The PDK used here is ASAP7 with modified .lib files: the timing, capacitance and power values were changed, while the .lef, .gds and wire RC files are unchanged. All results below are for the modified .lib, and differ from what the original PDK gives.

<file path="src/rtl/vga_mem_arbiter.sv">
// Arbitrates one synchronous-read pixel memory between scan-out reads (always first) and a CPU write queue.
// Define VGA_ARB_FWD_EN to forward queued, not-yet-written pixels to scan-out reads of the same address.
module vga_mem_arbiter #(
  parameter int DATA_W     = 3,
  parameter int FIFO_DEPTH = 4
) (
  input  logic                            clk,
  input  logic                            reset,
  input  logic                            cpu_we,
  input  logic [7:0]                      cpu_x,
  input  logic [7:0]                      cpu_y,
  input  logic [DATA_W-1:0]               cpu_data,
  output logic                            cpu_ready,
  input  logic                            scan_req,
  input  logic [7:0]                      scan_x,
  input  logic [7:0]                      scan_y,
  output logic [DATA_W-1:0]               scan_data,
  output logic                            scan_valid,
  output logic [15:0]                     mem_addr,
  output logic                            mem_we,
  output logic [DATA_W-1:0]               mem_wdata,
  input  logic [DATA_W-1:0]               mem_rdata,
  output logic [$clog2(FIFO_DEPTH):0]     pending,
  output logic                            ovf
);

  // state  | meaning
  // S_IDLE | memory port unused this cycle
  // S_RD   | scan-out read address on the port
  // S_WR   | queue head being written to memory
  typedef enum logic [1:0] {S_IDLE, S_RD, S_WR} state_t;

  localparam int PTR_W = $clog2(FIFO_DEPTH);
  localparam int CNT_W = PTR_W + 1;

  state_t state, state_nxt;

  logic [15:0]       q_addr [FIFO_DEPTH];
  logic [DATA_W-1:0] q_data [FIFO_DEPTH];
  logic [PTR_W-1:0]  wr_ptr, rd_ptr;
  logic [CNT_W-1:0]  count;
  logic              push, pop;
  logic              rd_valid;
  logic [DATA_W-1:0] scan_hold;
  logic              fwd_hit;
  logic [DATA_W-1:0] fwd_data;

  assign cpu_ready  = (count != CNT_W'(FIFO_DEPTH));
  assign push       = cpu_we && cpu_ready;
  assign pop        = (state_nxt == S_WR);
  assign pending    = count;
  assign scan_valid = rd_valid;
  assign scan_data  = rd_valid ? (fwd_hit ? fwd_data : mem_rdata) : scan_hold;

  // The decision uses the registered count, so a write pushed on this edge cannot be popped on it.
  always_comb begin
    state_nxt = S_IDLE;
    if (scan_req)
      state_nxt = S_RD;
    else if (count != '0)
      state_nxt = S_WR;
  end

  always_ff @(posedge clk or posedge reset) begin
    if (reset) begin
      state  <= S_IDLE;
      wr_ptr <= '0;
      rd_ptr <= '0;
      count  <= '0;
      ovf    <= 1'b0;
    end else begin
      state <= state_nxt;
      if (push)
        wr_ptr <= wr_ptr + PTR_W'(1);
      if (pop)
        rd_ptr <= rd_ptr + PTR_W'(1);
      case ({push, pop})
        2'b10:   count <= count + CNT_W'(1);
        2'b01:   count <= count - CNT_W'(1);
        default: count <= count;
      endcase
      if (cpu_we && !cpu_ready)
        ovf <= 1'b1;
    end
  end

  always_ff @(posedge clk) begin
    if (push) begin
      q_addr[wr_ptr] <= {cpu_y, cpu_x};
      q_data[wr_ptr] <= cpu_data;
    end
  end

  // Port outputs are registered for the state being entered, so they line up with it.
  always_ff @(posedge clk or posedge reset) begin
    if (reset) begin
      mem_addr  <= '0;
      mem_wdata <= '0;
      mem_we    <= 1'b0;
      rd_valid  <= 1'b0;
      scan_hold <= '0;
    end else begin
      rd_valid <= (state == S_RD);
      if (rd_valid)
        scan_hold <= scan_data;
      case (state_nxt)
        S_RD: begin
          mem_addr <= {scan_y, scan_x};
          mem_we   <= 1'b0;
        end
        S_WR: begin
          mem_addr  <= q_addr[rd_ptr];
          mem_wdata <= q_data[rd_ptr];
          mem_we    <= 1'b1;
        end
        default: mem_we <= 1'b0;
      endcase
    end
  end

`ifdef VGA_ARB_FWD_EN
  logic              fwd_hit_nxt;
  logic [DATA_W-1:0] fwd_data_nxt;
  logic [PTR_W-1:0]  fwd_idx;

  // Scan oldest to youngest so the youngest matching entry wins.
  always_comb begin
    fwd_hit_nxt  = 1'b0;
    fwd_data_nxt = '0;
    fwd_idx      = '0;
    for (int i = 0; i < FIFO_DEPTH; i++) begin
      fwd_idx = rd_ptr + PTR_W'(i);
      if ((CNT_W'(i) < count) && (q_addr[fwd_idx] == mem_addr)) begin
        fwd_hit_nxt  = 1'b1;
        fwd_data_nxt = q_data[fwd_idx];
      end
    end
  end

  always_ff @(posedge clk or posedge reset) begin
    if (reset) begin
      fwd_hit  <= 1'b0;
      fwd_data <= '0;
    end else begin
      fwd_hit  <= (state == S_RD) && fwd_hit_nxt;
      fwd_data <= fwd_data_nxt;
    end
  end
`else
  assign fwd_hit  = 1'b0;
  assign fwd_data = '0;
`endif

endmodule

</file>
<file path="config.mk">
export PLATFORM = asap7
export DESIGN_NAME = vga_mem_arbiter
export DESIGN_NICKNAME = d
export VERILOG_FILES = /design/src/rtl/vga_mem_arbiter.sv
export SDC_FILE = /design/constraint.sdc
export NUM_CORES = 1
export LEC_CHECK = 0
export BUFFER_PORTS_ARGS = -buffer_cell BUFx2_ASAP7_75t_R
export CORE_ASPECT_RATIO = 2
export CORE_MARGIN = 1
export CORE_UTILIZATION = 31
export CORNER = TC
export CTS_BUF_LIST = BUFx4_ASAP7_75t_R BUFx8_ASAP7_75t_R
export DETAILED_ROUTE_END_ITERATION = 7
export GPL_TIMING_DRIVEN = 0
export PLACE_DENSITY = 0.56
export SLEW_MARGIN = 20
export SYNTH_ARGS = -nofsm -noshare
export SYNTH_HDL_FRONTEND = slang
export SYNTH_SLANG_ARGS = --single-unit
export TC_NLDM_LIB_FILES = /design/modified/asap7sc7p5t_AO_RVT_TT_nldm_211120.lib /design/modified/asap7sc7p5t_INVBUF_RVT_TT_nldm_220122.lib /design/modified/asap7sc7p5t_OA_RVT_TT_nldm_211120.lib /design/modified/asap7sc7p5t_SIMPLE_RVT_TT_nldm_211120.lib /design/modified/asap7sc7p5t_SEQ_RVT_TT_nldm_220123.lib
</file>
<file path="constraint.sdc">
# times in ps, capacitances in fF
create_clock -name clk -period 390 [get_ports clk]
set_clock_uncertainty 15 [all_clocks]
set_input_delay 78 -clock clk [delete_from_list [all_inputs] [get_ports clk]]
set_output_delay 78 -clock clk [all_outputs]
set_load 1 [all_outputs]
</file>
<file path="asap7_excerpts/config.mk">
# Excerpt of asap7/config.mk
# A value set with ?= is a default, which the design's own settings replace.
export DONT_USE_CELLS          = *x1p*_ASAP7* *xp*_ASAP7*
export DONT_USE_CELLS          += SDF* ICG*
export MIN_ROUTING_LAYER       ?= M2
export MIN_CLK_ROUTING_LAYER   ?= M4
export MAX_ROUTING_LAYER       ?= M7
</file>
<file path="asap7_excerpts/tech.lef">
# Excerpt of asap7/lef/asap7_tech_1x_201209.lef
LAYER M1
  TYPE ROUTING ;
  DIRECTION VERTICAL ;
  PITCH 0.036 ;
  WIDTH 0.018 ;
END M1
LAYER M2
  TYPE ROUTING ;
  DIRECTION HORIZONTAL ;
  WIDTH 0.018 ;
  PITCH 0.045 0.036 ;
END M2
LAYER M3
  TYPE ROUTING ;
  DIRECTION VERTICAL ;
  PITCH 0.036 ;
  WIDTH 0.018 ;
END M3
LAYER M4
  TYPE ROUTING ;
  DIRECTION HORIZONTAL ;
  PITCH 0.048 ;
  WIDTH 0.024 ;
END M4
LAYER M5
  TYPE ROUTING ;
  DIRECTION VERTICAL ;
  PITCH 0.048 ;
  WIDTH 0.024 ;
END M5
LAYER M6
  TYPE ROUTING ;
  DIRECTION HORIZONTAL ;
  PITCH 0.064 ;
  WIDTH 0.032 ;
END M6
LAYER M7
  TYPE ROUTING ;
  DIRECTION VERTICAL ;
  PITCH 0.064 ;
  WIDTH 0.032 ;
  TYPE ROUTING ;
  DIRECTION VERTICAL ;
END M7
# Excerpt of asap7/lef/asap7sc7p5t_28_R_1x_220121a.lef
SITE asap7sc7p5t
  CLASS CORE ;
  SIZE 0.054 BY 0.270 ;
END asap7sc7p5t
</file>
<file path="asap7_excerpts/setRC.tcl">
# Excerpt of asap7/setRC.tcl
# kohm/um and fF/um, for estimates until the routed wires are extracted.
set_layer_rc -layer M2 -resistance 4.62311E-02 -capacitance 1.84542E-01
set_layer_rc -layer M3 -resistance 3.63251E-02 -capacitance 1.53955E-01
set_layer_rc -layer M4 -resistance 2.03083E-02 -capacitance 1.89434E-01
set_layer_rc -layer M5 -resistance 1.93005E-02 -capacitance 1.71593E-01
set_layer_rc -layer M6 -resistance 1.18619E-02 -capacitance 1.76146E-01
set_layer_rc -layer M7 -resistance 1.25311E-02 -capacitance 1.47030E-01
set_wire_rc -signal -resistance 3.23151E-02 -capacitance 1.73323E-01
set_wire_rc -clock -resistance 5.13971E-02 -capacitance 1.44549E-01
</file>
<file path="asap7_excerpts/modified/cells.lib">
/* Modified .lib (not the original ASAP7 values) */
/* Excerpt of the modified library that the flow read. It holds, for a selection of cell families,
   the type with the most instances after synthesis of run 1. It also covers part of the worst setup
   path after layout of run 1. Some of that path's arcs have their delay table, with only the index
   points near the path's slews and loads. The other tables are samples, cut to their first index
   points. Units and nominal conditions, the same in each file, are given once. Other cells,
   attributes and tables are omitted. */
/* /design/modified/asap7sc7p5t_AO_RVT_TT_nldm_211120.lib (modified) */
library (asap7sc7p5t_AO_RVT_TT_nldm_211120) {
  delay_model : table_lookup;
  capacitive_load_unit (1,ff);
  leakage_power_unit : "1pW";
  time_unit : "1ps";
  voltage_unit : "1V";
  nom_voltage : 0.7;
  lu_table_template (delay_template_7x7_x1) {
    variable_1 : input_net_transition;
    variable_2 : total_output_net_capacitance;
  }
  power_lut_template (power_template_7x7_x1) {
    variable_1 : input_transition_time;
    variable_2 : total_output_net_capacitance;
  }
  cell (AO21x1_ASAP7_75t_R) {
    area : 0.08748;
    leakage_power () {
      value : 154.093;
    }
    pin (Y) {
      direction : output;
      function : "(A1 * A2) + (B)";
      timing () {
        related_pin : "A1";
        timing_sense : positive_unate;
        timing_type : combinational;
        cell_rise (delay_template_7x7_x1) {
          index_1 ("5, 10");
          index_2 ("0.72, 1.44, 2.88");
          values ( \
            "20.1942, 24.1578, 31.3601", \
            "21.536, 25.4977, 32.6934" \
          );
        }
      }
      internal_power () {
        related_pin : "B";
        when : "(!A1 * !A2)";
        rise_power (power_template_7x7_x1) {
          index_1 ("5, 10, 20");
          index_2 ("0.72, 1.44, 2.88");
          values ( \
            "0.203155, 0.211303, 0.217974", \
            "0.194793, 0.202481, 0.209398", \
            "0.1866, 0.19308, 0.201808" \
          );
        }
      }
    }
    pin (A1) {
      direction : input;
      capacitance : 0.517103;
    }
    pin (A2) {
      direction : input;
      capacitance : 0.530119;
    }
    pin (B) {
      direction : input;
      capacitance : 0.530785;
    }
  }
}
/* /design/modified/asap7sc7p5t_INVBUF_RVT_TT_nldm_220122.lib (modified) */
library (asap7sc7p5t_INVBUF_RVT_TT_nldm_211120) {
  lu_table_template (delay_template_7x7_x1) {
    variable_1 : input_net_transition;
    variable_2 : total_output_net_capacitance;
  }
  cell (BUFx2_ASAP7_75t_R) {
    area : 0.0729;
    leakage_power () {
      value : 278.309;
    }
    pin (Y) {
      direction : output;
      function : "A";
    }
    pin (A) {
      direction : input;
      capacitance : 0.705248;
    }
  }
  cell (BUFx3_ASAP7_75t_R) {
    area : 0.08748;
    pin (Y) {
      direction : output;
      function : "A";
      timing () {
        related_pin : "A";
        timing_sense : positive_unate;
        timing_type : combinational;
        cell_fall (delay_template_7x7_x1) {
          index_1 ("5, 10, 20, 40");
          index_2 ("1.44, 2.88");
          values ( \
            "25.1256, 28.4887", \
            "27.6827, 31.0553", \
            "33.254, 36.597", \
            "42.6252, 46.142" \
          );
        }
      }
    }
    pin (A) {
      direction : input;
      capacitance : 0.831059;
    }
  }
  cell (BUFx6f_ASAP7_75t_R) {
    area : 0.1458;
    pin (Y) {
      direction : output;
      function : "A";
      timing () {
        related_pin : "A";
        timing_sense : positive_unate;
        timing_type : combinational;
        cell_fall (delay_template_7x7_x1) {
          index_1 ("40, 80");
          index_2 ("2.88, 5.76");
          values ( \
            "41.1833, 44.6995", \
            "53.7235, 57.5511" \
          );
        }
      }
    }
    pin (A) {
      direction : input;
      capacitance : 1.58779;
    }
  }
  cell (INVx1_ASAP7_75t_R) {
    area : 0.04374;
    leakage_power () {
      value : 84.9236;
    }
    pin (Y) {
      direction : output;
      function : "!A";
      timing () {
        related_pin : "A";
        timing_sense : negative_unate;
        timing_type : combinational;
        cell_rise (delay_template_7x7_x1) {
          index_1 ("5, 10, 20");
          index_2 ("0.72, 1.44, 2.88");
          values ( \
            "6.83808, 9.74284, 15.4197", \
            "8.61237, 11.4997, 17.1398", \
            "11.4773, 15.1159, 20.953" \
          );
        }
      }
    }
    pin (A) {
      direction : input;
      capacitance : 0.533138;
    }
  }
}
/* /design/modified/asap7sc7p5t_OA_RVT_TT_nldm_211120.lib (modified) */
library (asap7sc7p5t_OA_RVT_TT_nldm_211120) {
  lu_table_template (delay_template_7x7_x1) {
    variable_1 : input_net_transition;
    variable_2 : total_output_net_capacitance;
  }
  power_lut_template (power_template_7x7_x1) {
    variable_1 : input_transition_time;
    variable_2 : total_output_net_capacitance;
  }
  cell (OA211x2_ASAP7_75t_R) {
    area : 0.11664;
    leakage_power () {
      value : 204.395;
    }
    pin (Y) {
      direction : output;
      function : "(A1 * B * C) + (A2 * B * C)";
      timing () {
        related_pin : "A1";
        timing_sense : positive_unate;
        timing_type : combinational;
        cell_rise (delay_template_7x7_x1) {
          index_1 ("5, 10");
          index_2 ("1.44, 2.88, 5.76");
          values ( \
            "25.2677, 29.289, 36.0028", \
            "26.6211, 30.6473, 37.3532" \
          );
        }
      }
      internal_power () {
        related_pin : "C";
        when : "(!A1 * A2 * B)";
        rise_power (power_template_7x7_x1) {
          index_1 ("5, 10");
          index_2 ("1.44, 2.88, 5.76");
          values ( \
            "0.191574, 0.197866, 0.205906", \
            "0.189567, 0.196001, 0.204594" \
          );
        }
      }
    }
    pin (A1) {
      direction : input;
      capacitance : 0.644281;
    }
    pin (A2) {
      direction : input;
      capacitance : 0.682319;
    }
    pin (B) {
      direction : input;
      capacitance : 0.519832;
    }
    pin (C) {
      direction : input;
      capacitance : 0.533879;
    }
  }
}
/* /design/modified/asap7sc7p5t_SIMPLE_RVT_TT_nldm_211120.lib (modified) */
library (asap7sc7p5t_SIMPLE_RVT_TT_nldm_211120) {
  lu_table_template (delay_template_7x7_x1) {
    variable_1 : input_net_transition;
    variable_2 : total_output_net_capacitance;
  }
  cell (AND3x1_ASAP7_75t_R) {
    area : 0.08748;
    leakage_power () {
      value : 142.072;
    }
    pin (Y) {
      direction : output;
      function : "(A * B * C)";
      timing () {
        related_pin : "A";
        timing_sense : positive_unate;
        timing_type : combinational;
        cell_rise (delay_template_7x7_x1) {
          index_1 ("5, 10, 20");
          index_2 ("0.72, 1.44");
          values ( \
            "28.6932, 33.6481", \
            "30.3907, 35.4076", \
            "34.1453, 39.018" \
          );
        }
      }
    }
    pin (A) {
      direction : input;
      capacitance : 0.62514;
    }
    pin (B) {
      direction : input;
      capacitance : 0.586196;
    }
    pin (C) {
      direction : input;
      capacitance : 0.585427;
    }
  }
  cell (NAND2x1_ASAP7_75t_R) {
    area : 0.08748;
    leakage_power () {
      value : 187.945;
    }
    pin (Y) {
      direction : output;
      function : "(!A) + (!B)";
      timing () {
        related_pin : "A";
        timing_sense : negative_unate;
        timing_type : combinational;
        cell_rise (delay_template_7x7_x1) {
          index_1 ("5, 10");
          index_2 ("0.72, 1.44, 2.88");
          values ( \
            "12.6601, 16.2764, 23.3298", \
            "14.7528, 18.4879, 25.5178" \
          );
        }
      }
    }
    pin (A) {
      direction : input;
      capacitance : 1.0694;
    }
    pin (B) {
      direction : input;
      capacitance : 1.06956;
    }
  }
  cell (NOR2x1_ASAP7_75t_R) {
    area : 0.08748;
    leakage_power () {
      value : 102.578;
    }
    pin (Y) {
      direction : output;
      function : "(!A * !B)";
      timing () {
        related_pin : "A";
        timing_sense : negative_unate;
        timing_type : combinational;
        cell_rise (delay_template_7x7_x1) {
          index_1 ("5, 10, 20");
          index_2 ("0.72, 1.44");
          values ( \
            "9.30614, 12.1194", \
            "10.8138, 13.6492", \
            "13.2076, 16.3627" \
          );
        }
      }
    }
    pin (A) {
      direction : input;
      capacitance : 1.06144;
    }
    pin (B) {
      direction : input;
      capacitance : 1.07821;
    }
  }
  cell (OR2x2_ASAP7_75t_R) {
    area : 0.08748;
    pin (Y) {
      direction : output;
      function : "(A) + (B)";
      timing () {
        related_pin : "A";
        timing_sense : positive_unate;
        timing_type : combinational;
        cell_fall (delay_template_7x7_x1) {
          index_1 ("10, 20");
          index_2 ("1.44, 2.88");
          values ( \
            "27.6265, 31.4608", \
            "30.5417, 34.3784" \
          );
        }
      }
    }
    pin (A) {
      direction : input;
      capacitance : 0.668866;
    }
    pin (B) {
      direction : input;
      capacitance : 0.687408;
    }
  }
  cell (OR3x1_ASAP7_75t_R) {
    area : 0.08748;
    leakage_power () {
      value : 127.435;
    }
    pin (Y) {
      direction : output;
      function : "(A) + (B) + (C)";
    }
    pin (A) {
      direction : input;
      capacitance : 0.780792;
    }
    pin (B) {
      direction : input;
      capacitance : 0.730042;
    }
    pin (C) {
      direction : input;
      capacitance : 0.730419;
    }
  }
  cell (TIEHIx1_ASAP7_75t_R) {
    area : 0.04374;
    leakage_power () {
      value : 1.21003;
    }
    pin (H) {
      direction : output;
      function : "1";
    }
  }
  cell (XNOR2x2_ASAP7_75t_R) {
    area : 0.16038;
    leakage_power () {
      value : 269.652;
    }
    pin (Y) {
      direction : output;
      function : "(A * B) + (!A * !B)";
      timing () {
        related_pin : "A";
        timing_sense : positive_unate;
        timing_type : combinational;
        when : "B";
        cell_rise (delay_template_7x7_x1) {
          index_1 ("5, 10");
          index_2 ("1.44, 2.88");
          values ( \
            "28.1536, 32.9049", \
            "29.638, 34.3887" \
          );
        }
      }
    }
    pin (A) {
      direction : input;
      capacitance : 1.03101;
    }
    pin (B) {
      direction : input;
      capacitance : 0.996769;
    }
  }
}
/* /design/modified/asap7sc7p5t_SEQ_RVT_TT_nldm_220123.lib (modified) */
library (asap7sc7p5t_SEQ_RVT_TT_nldm_220123) {
  lu_table_template (delay_template_7x7) {
    variable_1 : input_net_transition;
    variable_2 : total_output_net_capacitance;
  }
  power_lut_template (passive_power_template_7x1) {
    variable_1 : input_transition_time;
  }
  cell (DFFASRHQNx1_ASAP7_75t_R) {
    area : 0.37908;
    pin (QN) {
      direction : output;
      function : "IQN";
      timing () {
        related_pin : "CLK";
        timing_sense : non_unate;
        timing_type : rising_edge;
        cell_fall (delay_template_7x7) {
          index_1 ("20, 40, 80");
          index_2 ("0.72, 1.44, 2.88");
          values ( \
            "84.9301, 93.561, 107.013", \
            "93.3039, 101.945, 115.401", \
            "105.438, 114.108, 127.568" \
          );
        }
      }
    }
    pin (CLK) {
      direction : input;
      capacitance : 0.398093;
    }
    pin (D) {
      direction : input;
      capacitance : 0.483044;
    }
    pin (RESETN) {
      direction : input;
      capacitance : 0.636219;
    }
    pin (SETN) {
      direction : input;
      capacitance : 0.928327;
    }
    ff (IQN,IQNN) {
      clear : "!SETN";
      clocked_on : "CLK";
      next_state : "!D";
      preset : "!RESETN";
    }
  }
  cell (DFFHQNx1_ASAP7_75t_R) {
    area : 0.2916;
    leakage_power () {
      value : 392.85;
    }
    pin (QN) {
      direction : output;
      function : "IQN";
    }
    pin (CLK) {
      direction : input;
      capacitance : 0.408273;
      internal_power () {
        when : "(!D * !QN)";
        fall_power (passive_power_template_7x1) {
          index_1 ("5, 10");
          values ( \
            "0.614006, 0.610333" \
          );
        }
      }
    }
    pin (D) {
      direction : input;
      capacitance : 0.480587;
    }
    ff (IQN,IQNN) {
      clocked_on : "CLK";
      next_state : "!D";
    }
  }
}
</file>
(results with the modified .lib)
== Use of the excerpt's cells after synthesis of run 1 ==
{| class="wikitable"
|+ Cells by type
! cell !! count !! area of all instances (sq um)
|-
| INVx1 || 89 || 3.893
|-
| DFFHQNx1 || 76 || 22.162
|-
| AO21x1 || 58 || 5.074
|-
| OA211x2 || 44 || 5.132
|-
| NAND2x1 || 44 || 3.849
|-
| NOR2x1 || 41 || 3.587
|-
| AND3x1 || 38 || 3.324
|-
| DFFASRHQNx1 || 33 || 12.510
|-
| BUFx2 || 16 || 1.166
|-
| XNOR2x2 || 5 || 0.802
|-
| OR3x1 || 5 || 0.437
|-
| BUFx6f || 4 || 0.583
|-
| BUFx3 || 4 || 0.350
|-
| OR2x2 || 2 || 0.175
|-
| TIEHIx1 || 1 || 0.044
|-
| types not in the excerpt (11) || 86 || 10.775
|-
| total || 546 || 73.862
|}

== Worst setup path after layout of run 1, arc by arc ==
Extracted parasitics: loads include the wires, and delays are computed at the effective capacitance, not at the whole load.

* Kind: reg2out
* Clock arrival at the launching flip-flop: 93.0 ps

{| class="wikitable"
|+ Arc by arc
! cell !! pins !! edge in and out !! input wire delay (ps) !! slew at the input (ps) !! fanout !! load capacitance (fF) !! cell delay (ps) !! output arrival (ps)
|-
| DFFASRHQNx1 || CLK -> QN || rise -> fall || 0.0 || 27.9 || 2 || 2.58 || 107.4 || 200.4
|-
| BUFx6f || A -> Y || fall -> fall || 0.3 || 54.1 || 3 || 2.61 || 45.2 || 245.9
|-
| OR2x2 || A -> Y || fall -> fall || 0.2 || 14.2 || 2 || 1.85 || 29.9 || 276.0
|-
| BUFx3 || A -> Y || fall -> fall || 0.2 || 14.5 || 1 || 1.13 || 29.4 || 305.6
|}

* Arrival: 305.7 ps
* Required time: 297.0 ps
* Setup slack: -8.7 ps

(results with the modified .lib)
==> results of run 1 <==
==> synth_stat cells <==
| cell | n | area, µm² |
|---|---|---|
| INVx5 | 1 | 0.102 |
| OA21x2 | 21 | 2.14 |
| OA211x2 | 44 | 5.13 |
| OR2x2 | 2 | 0.175 |
| DFFASRHQNx1 | 33 | 12.5 |
| TIEHIx1 | 1 | 0.0437 |
| OR3x1 | 5 | 0.437 |
| BUFx2 | 16 | 1.17 |
| AND2x2 | 3 | 0.262 |
| BUFx4f | 6 | 0.700 |
| AO221x1 | 16 | 2.33 |
| AND3x1 | 38 | 3.32 |
| BUFx3 | 4 | 0.350 |
| DFFHQNx1 | 76 | 22.2 |
| NOR2x1 | 41 | 3.59 |
| BUFx6f | 4 | 0.583 |
| AO21x2 | 20 | 2.04 |
| BUFx12f | 6 | 1.57 |
| OR2x6 | 1 | 0.175 |
| AND3x2 | 1 | 0.102 |
| NAND2x1 | 44 | 3.85 |
| AO21x1 | 58 | 5.07 |
| NAND2x2 | 2 | 0.292 |
| OAI21x1 | 9 | 1.05 |
| XNOR2x2 | 5 | 0.802 |
| INVx1 | 89 | 3.89 |
==> repair_timing <==
action	CTS	global route
setup buffers	14	5
cloned	2	3
resized for setup	19	11
pin swaps	4	2
hold buffers	38	0
hold endpoints to repair	63	0
endpoints found under the setup margin	58	62
==> power by group through the flow <==
stage / clock network, µW / registers (µW) / logic [µW]
floorplan: 0 / 752 / 923
global placement: 0 / 762 / 1090
detailed placement: 0 / 763 / 1100
CTS: 304 / 743 / 1160
global route: 314 / 751 / 1240
finish: 300 / 742 / 1200
==> critical path, cell delays in order, from the launching register on <==
cell,delay [ps]
DFFASRHQNx1,107
BUFx6f,45
OR2x2,30
BUFx3,29
==> worst max path at each step <==
stage,endpoint
global placement,q_addr[1][9]$_DFFE_PP_
finish,cpu_ready
floorplan,q_addr[2][10]$_DFFE_PP_
detailed placement,q_addr[1][9]$_DFFE_PP_
CTS,cpu_ready
global route,cpu_ready
==> layout make-up <==
cell class                 instances  share of cell area (%)
multi-input combinational        310                    33.3
timing repair buffer             133                    11.3
tie                               33                    1.54
clock buffer                      12                    2.17
timing repair inverter             1                  0.0468
clock inverter                     4                   0.374
buffer                            35                    4.89
inverter                          90                    4.36
sequential                       109                    37.1
tap                              160                    4.99
==> flip-flops by register name, indices dropped and copies added (netlist names) <==
name and cells:
q_addr 64, mem_addr 16, q_data 12, mem_wdata 3
pending 3, scan_hold 3, rd_ptr 2, wr_ptr 2
mem_we 1, ovf 1, scan_valid 1, state 1
==> kinds of logic (layout without fill, tap and decap cells) <==
logic type	Yosys count	in the layout	share of synthesized area [%]
AOI/OAI and AO/OA	168	168	24.1
xor gates and xnor gates	5	5	1.09
buffers and inverters	126	275	11.3
DFF	109	109	46.9
other	1	33	0.0592
and+or+nand+nor	137	137	16.5
==> metal layers <==
metal,share of wire (%),vias to the layer above
M1,-,2121
M5,3.0,0
M6,0,0
M7,0,-
M2,35,2893
M3,56,234
M4,6.5,43
==> per-stage QoR <==
step                hold WS (ps)  power, µW  instance area [µm²]
finish                      5.62       2240                 93.6
global route               0.885       2310                 93.6
CTS                         2.14       2210                 92.3
detailed placement          59.5       1860                 85.3
global placement            59.7       1850                 85.0
floorplan                   47.6       1670                 75.3
==> results_dict.tcl, run 1 <==
set metrics [dict create \
    outcome "finished with violations" \
    failed_checks "setup timing" \
    route.m4.wl_um 116 \
    wl_per_cell_um 2.00 \
    period_share_pct 102 \
    mostFrequentLayoutCells "116 x BUFx2, 88 x INVx1, 76 x DFFHQNx1" \
    n_antenna_cell 0 \
    comb_power_share_pct 53.5 \
    insertion_delay_ps 93 \
    seqPwrFrac_pct 33.1 \
    use_m4_pct 2.00 \
    m3_length_um 988 \
    layout-area-overhead-vs-synth_pct 26.7 \
    max_cap_viol_count 0 \
    vias 5291 \
    slew-limit-headroom_pct 66.0 \
    path_clk_slew_ps 29 \
    setup_tns_ps -102 \
    drt_iter0_drc 135 \
    fin_cells 887 \
    io_pins 71 \
    globalRoutem2Util_pct 13.7 \
    syn-cell-area_um2 73.9 \
    yosysSeqAreaShare_pct 46.9 \
    clockRootBuffer "BUFx8" \
    grt_start_max_net_pins 20 \
    crit_required_ps 297 \
    die_area_um2 308 \
    pwr-share-clk_pct 13.4 \
    grtUsagem3_pct 16.3 \
    start_kind "flip-flop" \
    final_nets 764 \
    drive_gt1_share_pct 39.9 \
    die-height_um 23.8 \
    wl_m2_um 617 \
    start_util_pct 31.5 \
    switchingPower_uw 636 \
    holdCritPathClass "input port to flip-flop" \
    placed_cells 810 \
    wirelength_um 1780 \
    core_um2 234 \
    ir_worst_vdd_v 0.00805 \
    post-place-ws_ps -14.2 \
    drcViolationCount 0 \
    vias_per_cell 5.97 \
    critical_path_arrival_ps 306 \
    grt_util_all_layers_pct 7.12 \
    total_leakage_power_uw 0.126 \
    place.gp.congestion 0.551 \
    grt_pass1_vias 5230 \
    p_per_area_nw_per_um2 24000 \
    ys_ff_latch 109 \
    critPathKind "flip-flop to output pin" \
    cts_buffer_depth 2 \
    ys_types 26 \
    ant_nets 0 \
    cts_tree "built" \
    maxSlewViolCount 0 \
    drtPass1Iterations 4 \
    syn_avg_cell_area_um2 0.135 \
    timing.rr.start "pending[1]$_DFFE_PP0P_" \
    cts_buffers 9 \
    rsz0062_at_grt "yes" \
    netlist_instances 546 \
    rrSetupSlack_ps -7 \
    gr-max-usage-layer "M3" \
    portBuffers 70 \
    cp-end-kind "output pin" \
    layout.area.seq_um2 34.7 \
    worst_r2r_endpoint "q_addr[2][9]$_DFFE_PP_" \
    clock-sinks 109 \
    htreeDepth 3 \
    multi_input_area_um2 31.1 \
    utilization_pct 39.9 \
    hold_path_startpoint "scan_req" \
    place_hpwl_um 1300 \
    p_int_uw 1610 \
    finalSetupViolCount 24 \
    overflow 0 \
    grt_pass1_wl_um 2710 \
    crit_path_start "pending[2]$_DFFE_PP0P_" \
    clock.fmax_mhz 2510 \
    critical_path.max_fanout 3 \
    worstHoldPathCells 2 \
    worst_pin_slew_ps 109 \
    rows 80 \
    die_x_um 12.9 \
    switching_share_pct 28.4 \
    r2r_cells 7 \
    final_hold_viol_count 0 \
    layout_commonest_cell "BUFx2" \
    yosys_warnings 1 \
    holdPathEnd "state[0]$_DFF_PP0_" \
    nFillCells 1190 \
    period_needed_ps 399 \
    finalWorstSetupSlack_ps -8.72 \
]
(Power assumes the default switching activity.)
==> run 2: changes to the inputs <==
--- a/config.mk
+++ b/config.mk
@@ -14,6 +14,7 @@
 export DETAILED_ROUTE_END_ITERATION = 7
 export GPL_TIMING_DRIVEN = 0
 export PLACE_DENSITY = 0.56
+export SKIP_LAST_GASP = 1
 export SLEW_MARGIN = 20
 export SYNTH_ARGS = -nofsm -noshare
 export SYNTH_HDL_FRONTEND = slang
(results with the modified .lib)
==> run 2 against run 1 <==
Effect of this change:
- the run still ends with setup timing unresolved
- register-to-register slack hardly changed
- non-clock buffer count stayed put
- fmax stayed put
- via count hardly changed
- clock power hardly changed
- count of clock-buffer cells in the layout stayed put
- sequential power hardly changed
- critical endpoint unchanged
- global-route usage stayed put
- utilization hardly changed
- flip-flop and latch count stayed put
==> results_dict.tcl, run 2 (synthesis results as in run 1) <==
set metrics [dict create \
    outcome "finished with violations" \
    finalWorstSetupSlack_ps -8.72 \
    place.gp.congestion 0.551 \
    cp-end-kind "output pin" \
    core_um2 234 \
    post-place-ws_ps -14.2 \
    r2r_cells 7 \
    crit_path_start "pending[2]$_DFFE_PP0P_" \
    crit_buf_inv 2 \
    drtPass1Iterations 4 \
    path_clk_slew_ps 29 \
    top_register "q_addr" \
    utilization_pct 39.9 \
    vias_per_cell 5.96 \
    insertion_delay_ps 93 \
    power.total_uw 2240 \
    period_needed_ps 399 \
    cts_tree "built" \
    n_antenna_cell 0 \
    ant_nets 0 \
    htreeDepth 3 \
    critical_path_arrival_ps 306 \
    slew-limit-headroom_pct 66.0 \
    drcViolationCount 0 \
    crit_required_ps 297 \
    cts_buffers 9 \
    crit_end "cpu_ready" \
    final_nets 764 \
    start_kind "flip-flop" \
    crit_path_cell_trace "BUFx6f > OR2x2 > BUFx3" \
    ir_worst_vdd_v 0.00805 \
    slowest_delay_ps 107 \
    grt_util_all_layers_pct 7.12 \
    total_leakage_power_uw 0.126 \
    failed_checks "setup timing" \
    drive_gt1_share_pct 39.9 \
    cts_buffer_depth 2 \
    reg_top3 "q_addr x64, mem_addr x16, q_data x12" \
    worst_pin_slew_ps 109 \
    die_area_um2 308 \
    setup_tns_ps -102 \
    critical-path-slowest-cell "DFFASRHQNx1" \
    wl_per_cell_um 2.00 \
    layout_commonest_cell "BUFx2" \
    mostFrequentLayoutCells "116 x BUFx2, 88 x INVx1, 76 x DFFHQNx1" \
    max_cap_viol_count 0 \
    placed_cells 810 \
    maxSlewViolCount 0 \
    clockRootBuffer "BUFx8" \
    holdCritPathClass "input port to flip-flop" \
    fin_cells 887 \
    wirelength_um 1780 \
    grt_pass1_wl_um 2710 \
    vias 5290 \
    crit_family "flip-flops" \
    critical_path.max_fanout 3 \
    die_x_um 12.9 \
    clock-sinks 109 \
    start_util_pct 31.5 \
    drt_iter0_drc 135 \
    grt_pass1_vias 5230 \
    overflow 0 \
    finalSetupViolCount 25 \
    critPathKind "flip-flop to output pin" \
    rows 80 \
    grt_start_max_net_pins 20 \
    worst_r2r_endpoint "q_addr[2][9]$_DFFE_PP_" \
    io_pins 71 \
    timing.rr.start "pending[1]$_DFFE_PP0P_" \
    period_share_pct 102 \
    clock.fmax_mhz 2510 \
    layout-area-overhead-vs-synth_pct 26.6 \
    place_hpwl_um 1300 \
    portBuffers 70 \
    cp.depth 3 \
    rsz0062_at_grt "yes" \
    die-height_um 23.8 \
    p_per_area_nw_per_um2 24000 \
    final_hold_viol_count 0 \
    rrSetupSlack_ps -7 \
    largest_register_ffs 64 \
]
[run 2: cell count changes in the layout (fill, tap and decap cells not counted)]
cell,before,now
BUFx4,1,2
BUFx4f,6,5
[run 2: worst reg2reg max path, delay by kind of cell (launching register included)]
family	cells	stage delay [ps]
flops	1	118
compound gates	2	63
simple gates	2	66
buf+inv	3	118
[run 2: worst min-delay path by stage]
stage                  startpoint              endpoint  slack, ps  cells after the start
5_1_grt                  scan_req    state[0]$_DFF_PP0_        0.9                      2
3_3_place_gp   state[0]$_DFF_PP0_  scan_valid$_DFF_PP0_         60                      1
3_5_place_dp   state[0]$_DFF_PP0_  scan_valid$_DFF_PP0_         60                      1
6_report                 scan_req    state[0]$_DFF_PP0_          6                      2
4_1_cts                  scan_req    state[0]$_DFF_PP0_          2                      2
2_1_floorplan            scan_req    state[0]$_DFF_PP0_         48                      0
[run 2: final cells by class]
cell class / count / area [µm²]
flip-flops and latches: 109 / 34.7
plain buffers: 35 / 4.58
inverters: 90 / 4.08
clock inverters: 4 / 0.350
clock buffers: 12 / 2.03
repair buffers: 133 / 10.6
fillers: 1190 / 141
well taps: 160 / 4.67
multi-input cells: 310 / 31.1
repair inverters: 1 / 0.0437
tie cells: 33 / 1.44
[run 2: repair_timing]
item | in CTS | in global routing
endpoints found under the setup margin | 58 | 62
setup buffers | 14 | 5
endpoints found under the hold margin | 63 | 0
pin swaps | 4 | 2
hold buffers | 38 | 0
resized for setup | 19 | 10
gates cloned | 2 | 3
[run 2: per-layer routing]
| metal | vias to the layer above | track usage (%) | routed length [µm] |
|---|---|---|---|
| M7 | - | 0 | 0 |
| M6 | 0 | 0 | 0 |
| M5 | 0 | 2.27 | 54 |
| M4 | 43 | 2.00 | 116 |
| M3 | 234 | 16.3 | 988 |
| M2 | 2892 | 13.7 | 617 |
| M1 | 2121 | - | - |
[run 2: metrics by stage]
step                area (µm²)  hold slack, ps
floorplan                 75.3            47.6
global placement          85.0            59.7
detailed placement        85.3            59.5
CTS                       92.3            2.14
global route              93.5           0.885
finish                    93.5            5.62
[run 2: power breakdown]
| group | switching (µW) | internal, µW |
|---|---|---|
| clock network | 109 | 191 |
| registers | 96.6 | 646 |
| logic | 431 | 768 |
| total | 636 | 1600 |
==> run 3: changes to the inputs <==
==> constraint.sdc (replaced) <==
# times in ps, capacitances in fF
create_clock -name clk -period 390 [get_ports clk]
set_clock_uncertainty 15 [all_clocks]
set_input_delay 97.5 -clock clk [delete_from_list [all_inputs] [get_ports clk]]
set_output_delay 97.5 -clock clk [all_outputs]
set_load 1 [all_outputs]
(results with the modified .lib)
==> run 3 against run 2 <==
Effect of this change:
- the flow still finishes with violations (setup timing)
- register-to-register slack worse by 2 ps
- via count is 3.0% lower
- final cell count is 3.7% lower
==> results_dict.tcl, run 3 (synthesis results as in run 1) <==
set metrics [dict create \
    place_hpwl_um 1300 \
    critical_path_arrival_ps 311 \
    drtPass1Iterations 4 \
    place.gp.congestion 0.551 \
    grt_start_max_net_pins 18 \
    reg_top3 "q_addr x64, mem_addr x16, q_data x12" \
    failed_checks "setup timing" \
    drive_gt1_share_pct 37.3 \
    switchingPower_uw 636 \
    drcViolationCount 0 \
    setup_tns_ps -302 \
    crit_path_cell_trace "BUFx6f > OR2x2 > BUFx3" \
    layout_commonest_cell "INVx1" \
    die-height_um 23.8 \
    start_util_pct 31.5 \
    overflow 0 \
    cts_buffer_depth 2 \
    rsz0062_at_grt "yes" \
    finalSetupViolCount 27 \
    crit_required_ps 278 \
    portBuffers 70 \
    place_area_um2 85.3 \
    die_area_um2 308 \
    final_nets 731 \
    rrSetupSlack_ps -9 \
    insertion_delay_ps 93 \
    p_int_uw 1610 \
    vias_per_cell 6.01 \
    start_kind "flip-flop" \
    rows 80 \
    cts_tree "built" \
    vias 5132 \
    maxSlewViolCount 0 \
    finalWorstSetupSlack_ps -33.1 \
    final_hold_viol_count 0 \
    period_share_pct 108 \
    clock-sinks 109 \
    period_needed_ps 423 \
    ant_nets 0 \
    critical_path.max_fanout 5 \
    cts_buffers 9 \
    core_um2 234 \
    largest_register_ffs 64 \
    max_cap_viol_count 0 \
    clock.fmax_mhz 2360 \
    layout-area-overhead-vs-synth_pct 23.8 \
    cp-end-kind "output pin" \
    die_x_um 12.9 \
    grt_pass1_wl_um 2680 \
    io_pins 71 \
    n_antenna_cell 0 \
    finalInstanceArea_um2 91.4 \
    power.total_uw 2250 \
    top_register "q_addr" \
    critPathKind "flip-flop to output pin" \
    grt_util_all_layers_pct 7.09 \
    drt_iter0_drc 145 \
    slew-limit-headroom_pct 66.6 \
    total_leakage_power_uw 0.124 \
    switching_share_pct 28.3 \
    mostFrequentLayoutCells "86 x INVx1, 78 x BUFx2, 76 x DFFHQNx1" \
    wirelength_um 1770 \
    outcome "finished with violations" \
    clockRootBuffer "BUFx8" \
    grt_pass1_vias 4994 \
    seqPwrFrac_pct 33.1 \
    ir_worst_vdd_v 0.00834 \
    wl_per_cell_um 2.07 \
    critical-path-slowest-cell "DFFASRHQNx1" \
    p_per_area_nw_per_um2 24600 \
    comb_power_share_pct 53.6 \
    path_clk_slew_ps 29 \
    worst_pin_slew_ps 107 \
    holdCritPathClass "input port to flip-flop" \
    htreeDepth 3 \
    slowest_delay_ps 108 \
    pwr-share-clk_pct 13.4 \
]
[run 3: cell count changes in the layout (fill, tap and decap cells not counted), moves of 2 or more]
cell and delta:
INVx1 -2, BUFx2 -38, INVx2 +2, BUFx3 +2, BUFx6f +2
[run 3: path summary, 6_finish.rpt]
| kind | from | end | cells past startpoint |
|---|---|---|---|
| worst min register to register | state[0]$_DFF_PP0_ | scan_valid$_DFF_PP0_ | 1 |
| min in group asynchronous | reset | scan_hold[0]$_DFFE_PP0P_ | 3 |
| worst max-delay path | pending[2]$_DFFE_PP0P_ | cpu_ready | 3 |
| worst max register to register | pending[1]$_DFFE_PP0P_ | q_addr[1][5]$_DFFE_PP_ | 7 |
| max in group asynchronous | reset | mem_wdata[1]$_DFFE_PP0P_ | 5 |
| worst min-delay path | scan_y[5] | mem_addr[13]$_DFFE_PP0P_ | 2 |
[run 3: critical path: cells and delay by family, from the launching register on]
kind | cells | cell delay (ps)
and+or+nand+nor | 1 | 31
DFF | 1 | 108
buffers and inverters | 2 | 77
[run 3: per-stage QoR]
step / utilization (%) / setup slack [ps] / hold WS, ps / cells
floorplan: - / 11.0 / 54.9 / 578
global placement: 36.3 / -12.5 / 59.7 / 808
detailed placement: 36.4 / -14.2 / 59.5 / 810
CTS: 38.4 / -37.5 / 10.9 / 845
global route: 39.0 / -45.5 / 8.67 / 854
finish: 39.0 / -33.1 / 15.8 / 854
[run 3: layout make-up]
cell class                 count  area, µm²
buffer                        36       4.90
clock buffer                  12       2.03
clock inverter                 4      0.350
fill                        1181        143
inverter                      90       4.05
multi-input combinational    310       31.1
sequential                   109       34.7
tap                          160       4.67
tie                           33       1.44
timing repair buffer          99       8.21
timing repair inverter         1     0.0583
[run 3: what timing repair did]
action,4_1_cts,5_1_grt
pin swaps,4,1
gates cloned,2,2
setup buffers,15,7
endpoints found under the hold margin,10,0
hold buffers,2,0
setup endpoints to repair,58,66
resized for setup,28,8
[run 3: power by group through the flow]
stage          logic, µW  clock network, µW  registers, µW
3_3_place_gp        1090                  0            762
4_1_cts             1160                304            744
5_1_grt             1250                314            752
2_1_floorplan        923                  0            752
6_report            1200                300            742
3_5_place_dp        1100                  0            763
[run 3: routing by layer]
layer	wire [µm]	vias to the layer above	GRT usage, %
M1	-	2055	-
M2	613	2806	13.5
M3	974	227	16.1
M4	120	44	2.08
M5	64	0	2.52
M6	0	0	0
M7	0	-	0
